File: config.mk
export PLATFORM = ihp-sg13g2
export DESIGN_NAME = hazard_unit
export DESIGN_NICKNAME = d
export VERILOG_FILES = /design/src/rtl/pipeline_pkg.sv /design/src/rtl/hazard_tag_stage.sv /design/src/rtl/hazard_unit.sv
export SDC_FILE = /design/constraint.sdc
export NUM_CORES = 1
export LEC_CHECK = 0
export ABC_AREA = 0
export BUFFER_PORTS_ARGS = -buffer_cell sg13g2_buf_2
export CORE_MARGIN = 20
export CORE_UTILIZATION = 25
export CTS_BUF_LIST = sg13g2_buf_4
export CTS_CLUSTER_DIAMETER = 80
export DETAILED_ROUTE_END_ITERATION = 7
export GPL_TIMING_DRIVEN = 1
export PLACE_DENSITY = 0.38
export SLEW_MARGIN = 20
export SYNTH_ARGS = -nofsm -noshare
export SYNTH_HDL_FRONTEND = slang
export SYNTH_SLANG_ARGS = --single-unit
File: constraint.sdc
create_clock -name clk -period 2.4 [get_ports clk]
set_clock_uncertainty 0.2 [all_clocks]
set_input_delay 0.36 -clock clk [delete_from_list [all_inputs] [get_ports clk]]
set_output_delay 0.36 -clock clk [all_outputs]
set_load 0.05 [all_outputs]
File: src/rtl/pipeline_pkg.sv
// Shared pipeline definitions: forwarding selects, result-source codes
// and the shadow tag bundle tracked by the hazard unit.
package pipeline_pkg;

  localparam logic [1:0] FWD_NONE = 2'b00;
  localparam logic [1:0] FWD_WB   = 2'b01;
  localparam logic [1:0] FWD_MEM  = 2'b10;

  localparam logic [1:0] RESULTSRC_LOAD = 2'b01;

  typedef struct packed {
    logic [4:0] rs1;
    logic [4:0] rs2;
    logic [4:0] rd;
    logic       regwrite;
    logic       isload;
  } hazard_tag_t;

  // True when tag t will write register rs (x0 never counts).
  function automatic logic tag_hits(
    input logic [4:0]  rs,
    input hazard_tag_t t
  );
    return t.regwrite && (t.rd != 5'd0) && (t.rd == rs);
  endfunction

  // Memory stage is the younger producer, so it wins over Writeback.
  function automatic logic [1:0] fwd_sel(
    input logic [4:0]  rs,
    input hazard_tag_t m,
    input hazard_tag_t w
  );
    logic [1:0] sel;
    sel = FWD_NONE;
    if (tag_hits(rs, m))
      sel = FWD_MEM;
    else if (tag_hits(rs, w))
      sel = FWD_WB;
    return sel;
  endfunction

endpackage

File: src/rtl/hazard_tag_stage.sv
// One shadow tag register: sync reset, flush loads a zero bubble.
// Ports: clk_i, rst_i, flush_i, tag_i (next tag), tag_o (held tag).
module hazard_tag_stage
  import pipeline_pkg::*;
(
  input  logic        clk_i,
  input  logic        rst_i,
  input  logic        flush_i,
  input  hazard_tag_t tag_i,
  output hazard_tag_t tag_o
);

  hazard_tag_t tag_q;
  hazard_tag_t tag_d;

  always_comb begin
    tag_d = tag_i;
    if (flush_i)
      tag_d = '0;
  end

  always_ff @(posedge clk_i) begin
    if (rst_i)
      tag_q <= '0;
    else
      tag_q <= tag_d;
  end

  assign tag_o = tag_q;

endmodule

File: src/rtl/hazard_unit.sv
// Hazard controller: forwarding selects, load-use stall, control flush
// and saturating stall/flush counters. Ports: Decode fields, PCSrc_E in;
// Stall_F/D, Flush_D/E, ForwardA/B_E, StallCnt, FlushCnt out.
module hazard_unit
  import pipeline_pkg::*;
#(
  parameter int CNT_W = 32
) (
  input  logic             clk,
  input  logic             rst,
  input  logic [4:0]       Rs1_D,
  input  logic [4:0]       Rs2_D,
  input  logic [4:0]       Rd_D,
  input  logic             RegWrite_D,
  input  logic [1:0]       ResultSrc_D,
  input  logic             PCSrc_E,
  output logic             Stall_F,
  output logic             Stall_D,
  output logic             Flush_D,
  output logic             Flush_E,
  output logic [1:0]       ForwardA_E,
  output logic [1:0]       ForwardB_E,
  output logic [CNT_W-1:0] StallCnt,
  output logic [CNT_W-1:0] FlushCnt
);

  localparam logic [CNT_W-1:0] CNT_ONE = CNT_W'(1);

  hazard_tag_t tag_dec;
  hazard_tag_t tag_e;
  hazard_tag_t tag_m;
  hazard_tag_t tag_w;

  logic lw;
  logic cf;

  logic [CNT_W-1:0] stall_cnt_q;
  logic [CNT_W-1:0] stall_cnt_d;
  logic [CNT_W-1:0] flush_cnt_q;
  logic [CNT_W-1:0] flush_cnt_d;

  always_comb begin
    tag_dec.rs1      = Rs1_D;
    tag_dec.rs2      = Rs2_D;
    tag_dec.rd       = Rd_D;
    tag_dec.regwrite = RegWrite_D;
    tag_dec.isload   = (ResultSrc_D == RESULTSRC_LOAD);
  end

  hazard_tag_stage u_tag_e (
    .clk_i   (clk),
    .rst_i   (rst),
    .flush_i (Flush_E),
    .tag_i   (tag_dec),
    .tag_o   (tag_e)
  );

  hazard_tag_stage u_tag_m (
    .clk_i   (clk),
    .rst_i   (rst),
    .flush_i (1'b0),
    .tag_i   (tag_e),
    .tag_o   (tag_m)
  );

  hazard_tag_stage u_tag_w (
    .clk_i   (clk),
    .rst_i   (rst),
    .flush_i (1'b0),
    .tag_i   (tag_m),
    .tag_o   (tag_w)
  );

  // Both source fields compared whatever the format: conservative stall.
  assign lw = tag_e.isload && (tag_e.rd != 5'd0) &&
              ((tag_e.rd == Rs1_D) || (tag_e.rd == Rs2_D));
  assign cf = PCSrc_E;

  // Flush beats stall; everything is held low during reset.
  always_comb begin
    Stall_F    = 1'b0;
    Stall_D    = 1'b0;
    Flush_D    = 1'b0;
    Flush_E    = 1'b0;
    ForwardA_E = FWD_NONE;
    ForwardB_E = FWD_NONE;
    if (!rst) begin
      Stall_F    = lw & ~cf;
      Stall_D    = lw & ~cf;
      Flush_D    = cf;
      Flush_E    = lw | cf;
      ForwardA_E = fwd_sel(tag_e.rs1, tag_m, tag_w);
      ForwardB_E = fwd_sel(tag_e.rs2, tag_m, tag_w);
    end
  end

  always_comb begin
    stall_cnt_d = stall_cnt_q;
    flush_cnt_d = flush_cnt_q;
    if (Stall_D && (stall_cnt_q != '1))
      stall_cnt_d = stall_cnt_q + CNT_ONE;
    if (Flush_D && (flush_cnt_q != '1))
      flush_cnt_d = flush_cnt_q + CNT_ONE;
  end

  always_ff @(posedge clk) begin
    if (rst) begin
      stall_cnt_q <= '0;
      flush_cnt_q <= '0;
    end else begin
      stall_cnt_q <= stall_cnt_d;
      flush_cnt_q <= flush_cnt_d;
    end
  end

  assign StallCnt = stall_cnt_q;
  assign FlushCnt = flush_cnt_q;

endmodule

File: ihp-sg13g2_excerpts/config.mk
# Some lines of ihp-sg13g2/config.mk
# A value set with ?= is a default, which the design's own settings replace.
export DONT_USE_CELLS += \
sg13g2_lgcp_1 \
sg13g2_sighold \
sg13g2_slgcp_1 \
sg13g2_dfrbp_2
export MIN_ROUTING_LAYER    ?= Metal2
export MAX_ROUTING_LAYER    ?= Metal5
File: ihp-sg13g2_excerpts/tech.lef
# Some lines of ihp-sg13g2/lef/sg13g2_tech.lef
LAYER Metal2
  TYPE ROUTING ;
  DIRECTION VERTICAL ;
  PITCH 0.48 ;
  WIDTH 0.20 ;
END Metal2
LAYER Metal3
  TYPE ROUTING ;
  DIRECTION HORIZONTAL ;
  PITCH 0.42 ;
  WIDTH 0.20 ;
END Metal3
LAYER Metal4
  TYPE ROUTING ;
  DIRECTION VERTICAL ;
  PITCH 0.48 ;
  WIDTH 0.20 ;
END Metal4
LAYER Metal5
  TYPE ROUTING ;
  DIRECTION HORIZONTAL ;
  PITCH 0.42 ;
  WIDTH 0.20 ;
END Metal5
# Some lines of ihp-sg13g2/lef/sg13g2_stdcell.lef
SITE CoreSite
  CLASS CORE ;
  SIZE 0.48 BY 3.78 ;
END CoreSite
File: ihp-sg13g2_excerpts/setRC.tcl
# Some lines of ihp-sg13g2/setRC.tcl
# kohm/um and pF/um, for estimates until the routed wires are extracted.
set_layer_rc -layer Metal2 -resistance 2.53519E-03 -capacitance 1.69121E-04
set_layer_rc -layer Metal3 -resistance 1.54329E-03 -capacitance 1.82832E-04
set_layer_rc -layer Metal4 -resistance 6.31424E-04 -capacitance 1.66454E-04
set_layer_rc -layer Metal5 -resistance 6.84051E-04 -capacitance 8.57431E-05
set_wire_rc -signal -resistance 2.07259E-03 -capacitance 1.73072E-04
set_wire_rc -clock -resistance 2.48603E-03 -capacitance 1.44812E-04
File: ihp-sg13g2_excerpts/cells.lib
/* An excerpt, not the whole library; the values are those that the flow read. It holds, for a
   selection of cell families, the type with the most total area after synthesis (run 1). Some cells
   of the worst setup path after synthesis (run 1) are included. Delay tables are given for some
   arcs of that path. Everything else is left out. */
/* ihp-sg13g2/lib/sg13g2_stdcell_typ_1p20V_25C.lib */
library (sg13g2_stdcell_typ_1p20V_25C) {
  delay_model : table_lookup;
  capacitive_load_unit (1,pf);
  leakage_power_unit : "1pW";
  time_unit : "1ns";
  voltage_unit : "1V";
  input_threshold_pct_fall : 50;
  input_threshold_pct_rise : 50;
  nom_temperature : 25;
  nom_voltage : 1.2;
  output_threshold_pct_fall : 50;
  output_threshold_pct_rise : 50;
  slew_lower_threshold_pct_fall : 20;
  slew_lower_threshold_pct_rise : 20;
  slew_upper_threshold_pct_fall : 80;
  slew_upper_threshold_pct_rise : 80;
  operating_conditions (sg13g2_stdcell_typ_1p20V_25C) {
    process : 1;
    temperature : 25;
    voltage : 1.2;
  }
  lu_table_template (TIMING_DELAY_7x7ds1) {
    variable_1 : input_net_transition;
    variable_2 : total_output_net_capacitance;
  }
  cell (sg13g2_a21oi_1) {
    area : 9.072;
    cell_leakage_power : 114.477;
    pin (Y) {
      direction : "output";
      function : "!((A1*A2)+B1)";
      max_capacitance : 0.3;
    }
    pin (A1) {
      direction : "input";
      capacitance : 0.00301392;
    }
    pin (A2) {
      direction : "input";
      capacitance : 0.00304949;
    }
    pin (B1) {
      direction : "input";
      capacitance : 0.00287829;
    }
  }
  cell (sg13g2_buf_8) {
    area : 23.5872;
    pin (X) {
      direction : "output";
      function : "A";
      max_capacitance : 2.4;
      timing () {
        related_pin : "A";
        timing_sense : positive_unate;
        timing_type : combinational;
        cell_fall (TIMING_DELAY_7x7ds1) {
          index_1 ("0.0186, 0.0966, 0.174, 0.3294, 0.6408, 1.263, 2.5074");
          index_2 ("0.001, 0.1872, 0.312, 0.5184, 0.864, 1.44, 2.4");
          values ( \
            "0.0630408, 0.128584, 0.164302, 0.222447, 0.319423, 0.480942, 0.749679", \
            "0.100198, 0.166951, 0.202729, 0.260967, 0.357986, 0.519298, 0.787991", \
            "0.124937, 0.193854, 0.229647, 0.287936, 0.384826, 0.546217, 0.814808", \
            "0.160674, 0.234479, 0.270332, 0.328381, 0.425315, 0.58644, 0.855168", \
            "0.209615, 0.292884, 0.329405, 0.386781, 0.483137, 0.643491, 0.912004", \
            "0.270826, 0.368124, 0.405768, 0.465241, 0.5607, 0.720198, 0.98756", \
            "0.347584, 0.465706, 0.509064, 0.569767, 0.666411, 0.82741, 1.09411" \
          );
        }
      }
    }
    pin (A) {
      direction : "input";
      capacitance : 0.00856578;
    }
  }
  cell (sg13g2_dfrbpq_1) {
    area : 48.9888;
    cell_leakage_power : 510.516;
    pin (Q) {
      direction : "output";
      function : "IQ";
      max_capacitance : 0.3;
    }
    pin (CLK) {
      direction : "input";
      capacitance : 0.00276968;
    }
    pin (D) {
      direction : "input";
      capacitance : 0.00141962;
    }
    pin (RESET_B) {
      direction : "input";
      capacitance : 0.00508666;
    }
    ff (IQ,IQN) {
      clear : "RESET_B'";
      clocked_on : "CLK";
      next_state : "D";
    }
  }
  cell (sg13g2_nand3_1) {
    area : 9.072;
    cell_leakage_power : 87.1848;
    pin (Y) {
      direction : "output";
      function : "!(A*B*C)";
      max_capacitance : 0.3;
      timing () {
        related_pin : "B";
        timing_sense : negative_unate;
        timing_type : combinational;
        cell_fall (TIMING_DELAY_7x7ds1) {
          index_1 ("0.0186, 0.0966, 0.174, 0.3294, 0.6408, 1.263, 2.5074");
          index_2 ("0.001, 0.0234, 0.039, 0.0648, 0.108, 0.18, 0.3");
          values ( \
            "0.0533148, 0.188643, 0.281644, 0.435409, 0.692412, 1.12095, 1.83511", \
            "0.0793009, 0.223065, 0.316535, 0.470481, 0.727995, 1.15692, 1.87092", \
            "0.0964369, 0.254611, 0.349713, 0.504202, 0.761771, 1.19054, 1.9057", \
            "0.119542, 0.308527, 0.411013, 0.569884, 0.82877, 1.25777, 1.97299", \
            "0.151558, 0.395689, 0.514605, 0.689952, 0.960926, 1.39386, 2.10871", \
            "0.19783, 0.52577, 0.675432, 0.886294, 1.19177, 1.65365, 2.38264", \
            "0.268195, 0.709684, 0.911292, 1.18024, 1.55747, 2.09096, 2.88425" \
          );
        }
      }
    }
    pin (A) {
      direction : "input";
      capacitance : 0.00287977;
    }
    pin (B) {
      direction : "input";
      capacitance : 0.00300949;
    }
    pin (C) {
      direction : "input";
      capacitance : 0.00297917;
    }
  }
  cell (sg13g2_nor2_1) {
    area : 7.2576;
    cell_leakage_power : 82.9235;
    pin (Y) {
      direction : "output";
      function : "!(A+B)";
      max_capacitance : 0.3;
    }
    pin (A) {
      direction : "input";
      capacitance : 0.00304068;
    }
    pin (B) {
      direction : "input";
      capacitance : 0.00291906;
    }
  }
  cell (sg13g2_nor4_1) {
    area : 10.8864;
    pin (Y) {
      direction : "output";
      function : "!(A+B+C+D)";
      max_capacitance : 0.3;
      timing () {
        related_pin : "D";
        timing_sense : negative_unate;
        timing_type : combinational;
        cell_rise (TIMING_DELAY_7x7ds1) {
          index_1 ("0.0186, 0.0966, 0.174, 0.3294, 0.6408, 1.263, 2.5074");
          index_2 ("0.001, 0.0234, 0.039, 0.0648, 0.108, 0.18, 0.3");
          values ( \
            "0.0712824, 0.340684, 0.524092, 0.827121, 1.33399, 2.17858, 3.58569", \
            "0.0957404, 0.36616, 0.550425, 0.854404, 1.36177, 2.2068, 3.61504", \
            "0.114737, 0.393262, 0.577371, 0.881373, 1.38924, 2.23396, 3.64324", \
            "0.142229, 0.450934, 0.636209, 0.939482, 1.44672, 2.29249, 3.70033", \
            "0.181979, 0.553765, 0.752806, 1.06226, 1.56895, 2.41377, 3.82111", \
            "0.239627, 0.705366, 0.941185, 1.28362, 1.81035, 2.65385, 4.05714", \
            "0.326447, 0.919395, 1.21411, 1.62979, 2.23262, 3.13332, 4.55137" \
          );
        }
      }
    }
    pin (A) {
      direction : "input";
      capacitance : 0.00298675;
    }
    pin (B) {
      direction : "input";
      capacitance : 0.003003;
    }
    pin (C) {
      direction : "input";
      capacitance : 0.00297233;
    }
    pin (D) {
      direction : "input";
      capacitance : 0.00283259;
    }
  }
  cell (sg13g2_xnor2_1) {
    area : 14.5152;
    cell_leakage_power : 194.767;
    pin (Y) {
      direction : "output";
      function : "!(A^B)";
      max_capacitance : 0.3;
    }
    pin (A) {
      direction : "input";
      capacitance : 0.00562179;
    }
    pin (B) {
      direction : "input";
      capacitance : 0.00508831;
    }
  }
}
# The excerpt's cells in the synthesized netlist (run 1)
[synth_cell_usage]
columns = ["cell", "n", "total_area_um2"]
rows = [
  ["dfrbpq_1", 93, 4556.0],
  ["xnor2_1", 33, 479.0],
  ["nor2_1", 63, 457.2],
  ["nand3_1", 30, 272.2],
  ["a21oi_1", 22, 199.6],
  ["nor4_1", 12, 130.6],
  ["buf_8", 3, 70.8],
  ["other types (28)", 259, 2727.0],
  ["total", 515, 8892.3],
]

# Cell delays on the worst setup path before layout (run 1)
# OpenSTA, ideal clock, no wires.
[synth_path_start]
kind = "input to output"
input_arrival_ns = 0.3600
[synth_path_arcs]
columns = ["cell", "pins", "edges", "input_transition_ns", "output_load_pF", "cell_delay_ns"]
rows = [
  ["buf_8", "A->X", "fall->fall", 0.0000, 0.0360, 0.0664],
  ["inv_1", "A->Y", "fall->rise", 0.0284, 0.0197, 0.0791],
  ["nand3_1", "B->Y", "rise->fall", 0.0876, 0.0052, 0.1027],
  ["or4_1", "A->X", "fall->fall", 0.0736, 0.0027, 0.2115],
  ["nor4_1", "D->Y", "fall->rise", 0.0413, 0.0500, 0.6611],
]
[synth_capture]
t_arrival_ns = 1.4809
required_ns = 1.8400
slack_ns = 0.3591

==> flow_metrics.tcl, run 1 <==
set metrics [dict create \
    grt_use_metal4_pct 0.220 \
    crit_path_start "Rs1_D[0]" \
    grt_pass1_vias 4142 \
    synth_area_mm2 0.00889 \
    gp_congestion 0.504 \
    die_area_mm2 0.0523 \
    r2r_setup_slack_ns 0.35 \
    grt_start_max_net_pins 17 \
    cts.sinks 93 \
    ys_seq_area_share_pct 51.2 \
    yosysMostFrequentCell "dfrbpq_1" \
    worst_pin_slew_ns 0.406 \
    setup_violations 0 \
    finalSetupTns_ns 0 \
    dpl.hpwl_mm 14.8 \
    drive_gt1_share_pct 16.2 \
    routed_wl_mm 18.5 \
    drv_fanout 1 \
    synthFlopType "dfrbpq_1" \
    p_total_w 0.00287 \
    n_antenna_cell 0 \
    hold_viol_final 0 \
    r2r-end "StallCnt[18]" \
    status "complete, but fails checks" \
    vias 3871 \
    syn_area_per_cell_um2 17.3 \
    antenna_found_initial 0 \
    leakagePower_nw 1520 \
    yosysWarnings 1 \
    drc 0 \
    via_per_inst 5.23 \
    synth_area_leaders "dfrbpq_1 (51%), xnor2_1 (5.4%), nor2_1 (5.1%), xor2_1 (4.2%), nand3_1 (3.1%)" \
    cts_buffers 17 \
    floorplan.initialDensity_pct 25.5 \
    gr-max-usage-layer "Metal2" \
    synth_area_leader_cell "dfrbpq_1" \
    cts-resized-gates 0 \
    r2r_start "StallCnt[0]" \
    max_stage_delay_ns 0.36 \
    rsz0062_at_grt "no" \
    cap_viol_max_count 0 \
    fin_util_pct 31.2 \
    area_growth_pct 22.1 \
    root_buffer "buf_4" \
    crit_path_frequent_cell "nor2_1" \
    synth_top_area_share_pct 51.2 \
    critPathArrivalTime_ns 1.62 \
    crit_type "in2out" \
    hold_class "reg2reg" \
    slew_headroom_pct 83.8 \
    grtUsageTotal_pct 4.87 \
    cts_buffer_depth 2 \
    metal3_usage_pct 7.85 \
    nets 760 \
    first_iter_violations 137 \
    io_pins 93 \
    p_per_area_mw_per_mm2 265 \
    vdd_ir_drop_max_mv 2.14 \
    n_tap_cell 0 \
    netlist_top_cells_count "dfrbpq_1 (93), nor2_1 (63), xnor2_1 (33)" \
    worstSetupEndpointType "output pin" \
    core_area_mm2 0.0349 \
    clk_latency_ns 0.31 \
    wl_metal4_um 236 \
    grt_pass1_wl_mm 28.4 \
    rows 49 \
    die_h_um 229 \
    synthCells 515 \
    cts.htree.levels 4 \
    worstPathCellList "dlygate4sd3_1 -> buf_2 -> xor2_1 -> nor3_1 -> a22oi_1 -> buf_4 -> nor2_1 -> nor2_1 -> nor2_1 -> buf_2" \
    violations "max-fanout violations" \
    synth.distinct_cells 35 \
    ant_nets 0 \
    cts_tree "built" \
    r2r_cells 7 \
    wl_metal2_mm 10.1 \
    metal2_usage_pct 11.8 \
    fmax_mhz 458 \
    wl_metal3_mm 8.18 \
    cp-endpoint "Flush_E" \
    min_period_ns 2.18 \
    drv_slew 0 \
    first_pass_iters 4 \
    globalRouteOverflowTotal 0 \
    numPortBuffers 92 \
    die-width_um 229 \
    cp-start-kind "input port" \
    required_ns 1.84 \
    timing.final.crit_share_pct 90.9 \
    crit_slowest_cell "dlygate4sd3_1" \
    wl_per_cell_um 25.0 \
    critPathMaxFanout 4 \
    path_clk_slew_ns 0.05 \
    yosys_register_bits 93 \
]
-- kinds of logic (layout without fill, tap and decap cells) --
| kind of cell | after synthesis | after routing | synth area share, % |
|---|---|---|---|
| XOR/XNOR | 59 | 59 | 9.63 |
| other | 1 | 93 | 0.0816 |
| multiplexers | 11 | 11 | 2.24 |
| AO/OA/AOI/OAI | 44 | 44 | 4.69 |
| flip-flops | 93 | 93 | 51.2 |
| AND/OR/NAND/NOR | 252 | 252 | 26.9 |
| buffers and inverters | 55 | 188 | 5.18 |
-- timing repair --
action / 4_1_cts / 5_1_grt
hold endpoints to repair: 15 / 2
setup buffers: 0 / 2
setup endpoints to repair: 0 / 1
hold buffers: 15 / 2
-- flip-flops by register name, indices dropped and copies added, names as in the netlist --
| signal | cells |
|---|---|
| StallCnt | 32 |
| u_tag_m.tag_o | 6 |
| FlushCnt | 32 |
| u_tag_e.tag_o | 17 |
| u_tag_w.tag_o | 6 |
-- power by group --
group	internal, W	switching [W]
clock network	0.000263	0.000361
logic	0.0000572	0.0000712
registers	0.00211	0.0000127
total	0.00243	0.000445
-- through the flow --
step,worst slack [ns],hold slack [ns],instance area [um^2],instances
after global routing,0.109,0.0179,10900,740
after floorplan,0.359,0.0460,9560,607
after global placement,0.411,0.0538,10300,701
final,0.219,0.0654,10900,740
after CTS,0.0806,0.00360,10800,736
after detailed placement,0.348,0.0552,10300,701
-- per-layer routing --
layer   share of wire (%)  up-vias
Metal3                 44       18
Metal5                  0        -
Metal1                  -     2168
Metal2                 55     1685
Metal4                1.3        0
-- worst min path at each step --
stage	endpoint	cells after the start	startpoint	slack, ns
3_5_place_dp	u_tag_m.tag_o[1]	1	u_tag_e.tag_o[1]	0.06
6_report	u_tag_m.tag_o[1]	1	u_tag_e.tag_o[1]	0.07
3_3_place_gp	u_tag_m.tag_o[1]	1	u_tag_e.tag_o[1]	0.05
5_1_grt	u_tag_e.tag_o[0]	3	ResultSrc_D[0]	0.02
2_1_floorplan	u_tag_m.tag_o[1]	1	u_tag_e.tag_o[1]	0.05
4_1_cts	u_tag_e.tag_o[13]	2	Rs1_D[1]	0.004
-- cell usage in the layout (no fill, tap or decap) --
cell type and instances:
inv_1 32, buf_1 29, nor2_2 1, xnor2_1 33, nor3_1 26, a21o_1 3, and3_1 9, nand2_1 17
nor2_1 63, nand3_1 30, nor2b_1 24, a221oi_1 1, buf_4 18, xor2_1 26, mux2_1 11, or2_1 3
nand4_1 16, tiehi 93, nand3b_1 3, nand2_2 1, dfrbpq_1 93, or3_1 9, nand2b_1 1, buf_2 92
and4_1 1, a21oi_1 22, nor4_2 4, nor4_1 12, and2_1 21, or4_1 7, o21ai_1 17, dlygate4sd3_1 17
a22oi_1 1, nor3_2 4
-- final cells by class --
class                   instances  area, um^2
clock buffers                  17         247
multi-input cells             366        3870
repair buffers                139        1340
flip-flops and latches         93        4560
fillers                      2384       24000
inverters                      29         158
tie cells                      93         675
clock inverters                 3        16.3
-- worst max-delay path: cells and delay by family --
kind / cells / cell delay, ns
buffers and inverters: 4 / 0.71
xor gates and xnor gates: 1 / 0.09
AOI/OAI and AO/OA: 1 / 0.09
and+or+nand+nor: 4 / 0.37
No activity file was read; power rests on OpenSTA's default activity.
==> run 2: changes to the inputs <==
--- a/config.mk
+++ b/config.mk
@@ -5,7 +5,7 @@
 export SDC_FILE = /design/constraint.sdc
 export NUM_CORES = 1
 export LEC_CHECK = 0
-export ABC_AREA = 0
+export ABC_AREA = 1
 export BUFFER_PORTS_ARGS = -buffer_cell sg13g2_buf_2
 export CORE_MARGIN = 20
 export CORE_UTILIZATION = 25
==> run 2 against run 1 <==
The flow finishes with violations (max-fanout violations, negative setup slack). Core utilization rose by 5.2 points. Synthesized cell count rose by 21%. Total power rose by 7.0%. Critical path depth rose by 10. Routed wire length rose by 21%. Worst setup slack got worse by 0.36 ns. Design area rose by 22%. Critical endpoint is now StallCnt[2].
==> flow_metrics.tcl, run 2 <==
set metrics [dict create \
    io_pins 93 \
    hold_viol_final 0 \
    critPathMaxFanout 7 \
    area_growth_pct 41.6 \
    root_buffer "buf_4" \
    syn_area_per_cell_um2 15.1 \
    yosysMostFrequentCell "nor2_1" \
    path_clk_slew_ns 0.05 \
    setup_violations 31 \
    nets 1020 \
    yosysWarnings 1 \
    antenna_found_initial 0 \
    worst_pin_slew_ns 0.292 \
    critPathArrivalTime_ns 2.52 \
    hold_class "in2reg" \
    core_area_mm2 0.0365 \
    synth_area_mm2 0.00937 \
    n_tap_cell 0 \
    synth.distinct_cells 30 \
    cap_viol_max_count 0 \
    drv_slew 0 \
    timing.hold.ws_ns 0.0324 \
    ys_seq_area_share_pct 48.6 \
    multi_input_area_mm2 0.00445 \
    register_area_mm2 0.00457 \
    via_per_inst 4.81 \
    fmax_mhz 393 \
    n_antenna_cell 0 \
    status "complete, but fails checks" \
    slew_headroom_pct 88.4 \
    cp-start-kind "flip-flop" \
    vias 4869 \
    routed_wl_mm 22.4 \
    netlist_top_cells_count "nor2_1 (96), dfrbpq_1 (93), nand2_1 (92)" \
    first_iter_violations 141 \
    numPortBuffers 92 \
    grt_pass1_vias 5257 \
    first_pass_iters 4 \
    worstSetupEndpointType "flip-flop" \
    dpl.hpwl_mm 16.5 \
    wl_per_cell_um 22.1 \
    timing.final.crit_share_pct 106 \
    die_h_um 234 \
    cts.sinks 93 \
    violations "max-fanout violations, negative setup slack" \
    finalSetupTns_ns -3.46 \
    clk_latency_ns 0.31 \
    final_common_cell "buf_1" \
    grtUsageTotal_pct 5.55 \
    cts.htree.levels 4 \
    globalRouteOverflowTotal 0 \
    synth_area_leaders "dfrbpq_1 (49%), nor2_1 (7.4%), nand2_1 (7.1%), xnor2_1 (6.2%), nand3_1 (4.5%)" \
    crit_type "reg2reg" \
    most-common-layout-cells "buf_1 (152), buf_2 (105), tiehi (93), dfrbpq_1 (85), inv_1 (75)" \
    drv_fanout 1 \
    synth_top_area_share_pct 48.6 \
    vdd_ir_drop_max_mv 3.12 \
    ant_nets 0 \
    cts_tree "built" \
    leakagePower_nw 1490 \
    cts_buffer_depth 2 \
    p_per_area_mw_per_mm2 232 \
    drc 0 \
    grt_pass1_wl_mm 34.7 \
    min_period_ns 2.55 \
    gp_congestion 0.507 \
    cts_buffers 17 \
    grt_start_max_net_pins 17 \
    yosys_register_bits 93 \
    synthCells 621 \
    die-width_um 234 \
    required_ns 2.38 \
    synthFlopType "dfrbpq_1" \
    synth_area_leader_cell "dfrbpq_1" \
    rsz0062_at_grt "yes" \
    drive_gt1_share_pct 25.7 \
    fillers 2464 \
    floorplan.initialDensity_pct 25.7 \
    rows 50 \
    die_area_mm2 0.0545 \
    setup_ws_ns -0.145 \
]
==> run 2: report_power, final <==
part / total, W / switching [W] / internal, W
registers: 0.00216 / 0.0000248 / 0.00213
clock network: 0.000667 / 0.000388 / 0.000278
logic: 0.000252 / 0.000150 / 0.000102
==> run 2: worst paths after layout <==
path	from	to	slack, ns	depth (start not counted)
max	StallCnt[0]	StallCnt[2]	-0.15	20
max reg2reg	StallCnt[0]	StallCnt[2]	-0.15	20
min reg2reg	u_tag_e.tag_o[1]	u_tag_m.tag_o[1]	0.06	1
min	Rs2_D[3]	u_tag_e.tag_o[10]	0.03	3
==> run 2: final cells by class <==
type / count / area share [%]
flip-flops and latches: 93 / 34.5
repair buffers: 294 / 21.6
multi-input cells: 436 / 33.5
tie cells: 93 / 5.09
inverters: 64 / 2.87
clock buffers: 17 / 1.86
clock inverters: 15 / 0.616
==> run 2: cells by family after synthesis <==
| logic type | synth area share [%] |
|---|---|
| AO/OA/AOI/OAI | 5.81 |
| XOR/XNOR | 8.37 |
| buffers and inverters | 7.88 |
| flip-flops | 48.6 |
| other | 0.0775 |
| AND/OR/NAND/NOR | 29.2 |
==> run 2: repair_timing <==
item | 4_1_cts | 5_1_grt
setup buffers | 97 | 18
resized for setup | 41 | 52
endpoints found under the hold margin | 12 | 1
endpoints found under the setup margin | 37 | 65
pin swaps | 28 | 32
hold buffers | 13 | 1
==> run 2: worst max-delay path, stage by stage, from the launching register on <==
cell and delay [ns]:
dfrbpq_2 0.20, nand2_2 0.06, nor3_2 0.11, nand4_1 0.10, buf_2 0.11, nor2b_2 0.06
nand2_2 0.06, nor2b_2 0.06, nand3_1 0.12, nor3_2 0.11, nand4_1 0.14, buf_2 0.12
nor3_2 0.08, nand3_1 0.12, nor3_2 0.16, nand3_1 0.17, nand2_2 0.13, buf_2 0.11
buf_8 0.08, o21ai_1 0.06, nor2_1 0.07
==> run 2: layer usage <==
metal	up-vias	wire length (um)	GRT usage, %
Metal5	-	7	0
Metal1	2741	-	-
Metal2	2079	12500	13.8
Metal4	2	415	0.296
Metal3	47	9490	8.70
==> run 2: stage by stage <==
step / std cells / util, % / setup slack [ns] / total power (W) / area (um^2)
global placement: 871 / 31.4 / -0.179 / 0.00242 / 11500
global route: 1012 / 36.4 / -0.436 / 0.00320 / 13300
finish: 1012 / 36.4 / -0.145 / 0.00308 / 13300
CTS: 1006 / 35.3 / -0.109 / 0.00310 / 12900
detailed placement: 871 / 31.4 / -0.212 / 0.00242 / 11500
floorplan: 713 / - / -0.300 / 0.00235 / 10200
==> run 3: changes to the inputs <==
--- a/config.mk
+++ b/config.mk
@@ -8,12 +8,12 @@
 export ABC_AREA = 1
 export BUFFER_PORTS_ARGS = -buffer_cell sg13g2_buf_2
 export CORE_MARGIN = 20
-export CORE_UTILIZATION = 25
+export CORE_UTILIZATION = 53
 export CTS_BUF_LIST = sg13g2_buf_4
 export CTS_CLUSTER_DIAMETER = 80
 export DETAILED_ROUTE_END_ITERATION = 7
 export GPL_TIMING_DRIVEN = 1
-export PLACE_DENSITY = 0.38
+export PLACE_DENSITY = 0.73
 export SLEW_MARGIN = 20
 export SYNTH_ARGS = -nofsm -noshare
 export SYNTH_HDL_FRONTEND = slang
==> run 3 against run 2 <==
Critical endpoint is now StallCnt[5]. Global-route usage rose by 2.7 points. Largest cell class unchanged. Worst setup slack improved by 0.085 ns. Routed wire length fell by 13%. Largest power group unchanged. Clock power fell by 4.2%. First-iteration DRC count rose by 100%. Die area fell by 45%. Sequential power barely moved. Final cell count fell by 9.1%. Sequential cell count did not move. Count of clock-buffer cells in the layout did not move. The run still ends with max-fanout violations, negative setup slack unresolved.
==> flow_metrics.tcl, run 3 (synthesized netlist as in run 2, its figures left out) <==
set metrics [dict create \
    vdd_ir_drop_max_mv 5.16 \
    worstSetupEndpointType "flip-flop" \
    core_area_mm2 0.0170 \
    n_tap_cell 0 \
    n_antenna_cell 0 \
    grt_pass1_wl_mm 29.2 \
    cts.htree.levels 4 \
    globalRouteOverflowTotal 0 \
    r2r_cells 19 \
    drv_fanout 1 \
    antenna_found_initial 0 \
    routed_wl_mm 19.4 \
    grt_start_max_net_pins 17 \
    rsz0062_at_grt "yes" \
    p_per_area_mw_per_mm2 242 \
    register_area_mm2 0.00457 \
    gp_congestion 0.526 \
    cp-start-kind "flip-flop" \
    cap_viol_max_count 0 \
    cts.sinks 93 \
    cts_buffers 17 \
    most-common-layout-cells "buf_2 (97), tiehi (93), dfrbpq_1 (85), buf_1 (77), inv_1 (75)" \
    die_h_um 173 \
    violations "max-fanout violations, negative setup slack" \
    grt_pass1_vias 4550 \
    first_iter_violations 286 \
    hold_viol_final 0 \
    die_area_mm2 0.0299 \
    drive_gt1_share_pct 27.0 \
    final_common_cell "buf_2" \
    hold_class "in2reg" \
    cts_buffer_depth 2 \
    placed_cells 843 \
    clk_latency_ns 0.30 \
    dpl.hpwl_mm 14.2 \
    finalSetupTns_ns -1.85 \
    fmax_mhz 406 \
    area_growth_pct 34.0 \
    grtUsageTotal_pct 8.29 \
    stdcell_area_mm2 0.0125 \
    floorplan.initialDensity_pct 55.0 \
    drv_slew 0 \
    required_ns 2.39 \
    via_per_inst 5.18 \
    root_buffer "buf_4" \
    min_path_cells 2 \
    first_pass_iters 4 \
    worst_pin_slew_ns 0.300 \
    numPortBuffers 92 \
    rows 34 \
    wl_per_cell_um 21.1 \
    crit_type "reg2reg" \
    fillers 810 \
    ant_nets 0 \
    io_pins 93 \
    timing.final.crit_share_pct 103 \
    layout.cells.non_filler 920 \
    min_period_ns 2.46 \
    dpl-instance-area_mm2 0.0111 \
    path_clk_slew_ns 0.05 \
    cts_tree "built" \
    vias 4763 \
    multi_input_area_mm2 0.00444 \
    setup_violations 52 \
    die-width_um 173 \
    critPathArrivalTime_ns 2.45 \
    critPathMaxFanout 8 \
    drc 0 \
    slew_headroom_pct 88.0 \
    leakagePower_nw 351 \
    status "complete, but fails checks" \
    setup_ws_ns -0.0606 \
    nets 928 \
]
==> run 3: path summary, 6_finish.rpt <==
| check | end | slack (ns) | start |
|---|---|---|---|
| worst min-delay path | u_tag_e.tag_o[11] | 0.03 | Rs2_D[4] |
| worst max register to register | StallCnt[5] | -0.06 | StallCnt[0] |
| worst max-delay path | StallCnt[5] | -0.06 | StallCnt[0] |
| worst min register to register | u_tag_m.tag_o[1] | 0.06 | u_tag_e.tag_o[1] |
==> run 3: per-layer routing <==
layer,routed length [um],GRT usage [%]
Metal5,0,0
Metal4,417,0
Metal3,7740,12.1
Metal2,11200,22.3
==> run 3: metrics by stage <==
step	setup slack (ns)	total power, W	utilization (%)	hold WS (ns)
5_1_grt	-0.301	0.00313	73.7	-0.00263
3_3_place_gp	-0.0462	0.00240	65.4	0.0497
3_5_place_dp	-0.112	0.00240	65.4	0.0569
2_1_floorplan	-0.300	0.00235	-	0.0464
6_report	-0.0606	0.00304	73.7	0.0333
4_1_cts	-0.0267	0.00304	69.9	0.000583
==> run 3: where the power goes <==
group | internal (W) | switching [W]
logic | 0.0000950 | 0.000148
clock network | 0.000278 | 0.000360
registers | 0.00213 | 0.0000244
==> run 3: final cells by class <==
type	instances	area share (%)
Tie cell	93	5.38
Timing Repair Buffer	202	17.1
Multi-Input combinational cell	436	35.4
Clock inverter	15	0.651
Sequential cell	93	36.4
Inverter	64	3.11
Clock buffer	17	1.97
==> run 3: what timing repair did <==
action / CTS / global route
pin swaps: 14 / 59
hold endpoints to repair: 6 / 4
endpoints found under the setup margin: 38 / 64
resized for setup: 30 / 70
hold buffers: 7 / 4
setup buffers: 19 / 19
==> run 3: worst max-delay path: stages (launching register included) <==
cell and delay [ns]:
dfrbpq_2 0.20, nand2_2 0.06, nor3_2 0.13, nand4_1 0.18, nor2b_2 0.09, nand2_2 0.06, nor2b_2 0.06, nand3_1 0.14
nor3_2 0.11, nand4_1 0.17, nor3_2 0.11, nand3_1 0.14, nor3_2 0.11, nand3_1 0.15, nand2_2 0.07, buf_8 0.11
inv_16 0.04, buf_16 0.08, a21oi_2 0.07, nor2_1 0.04
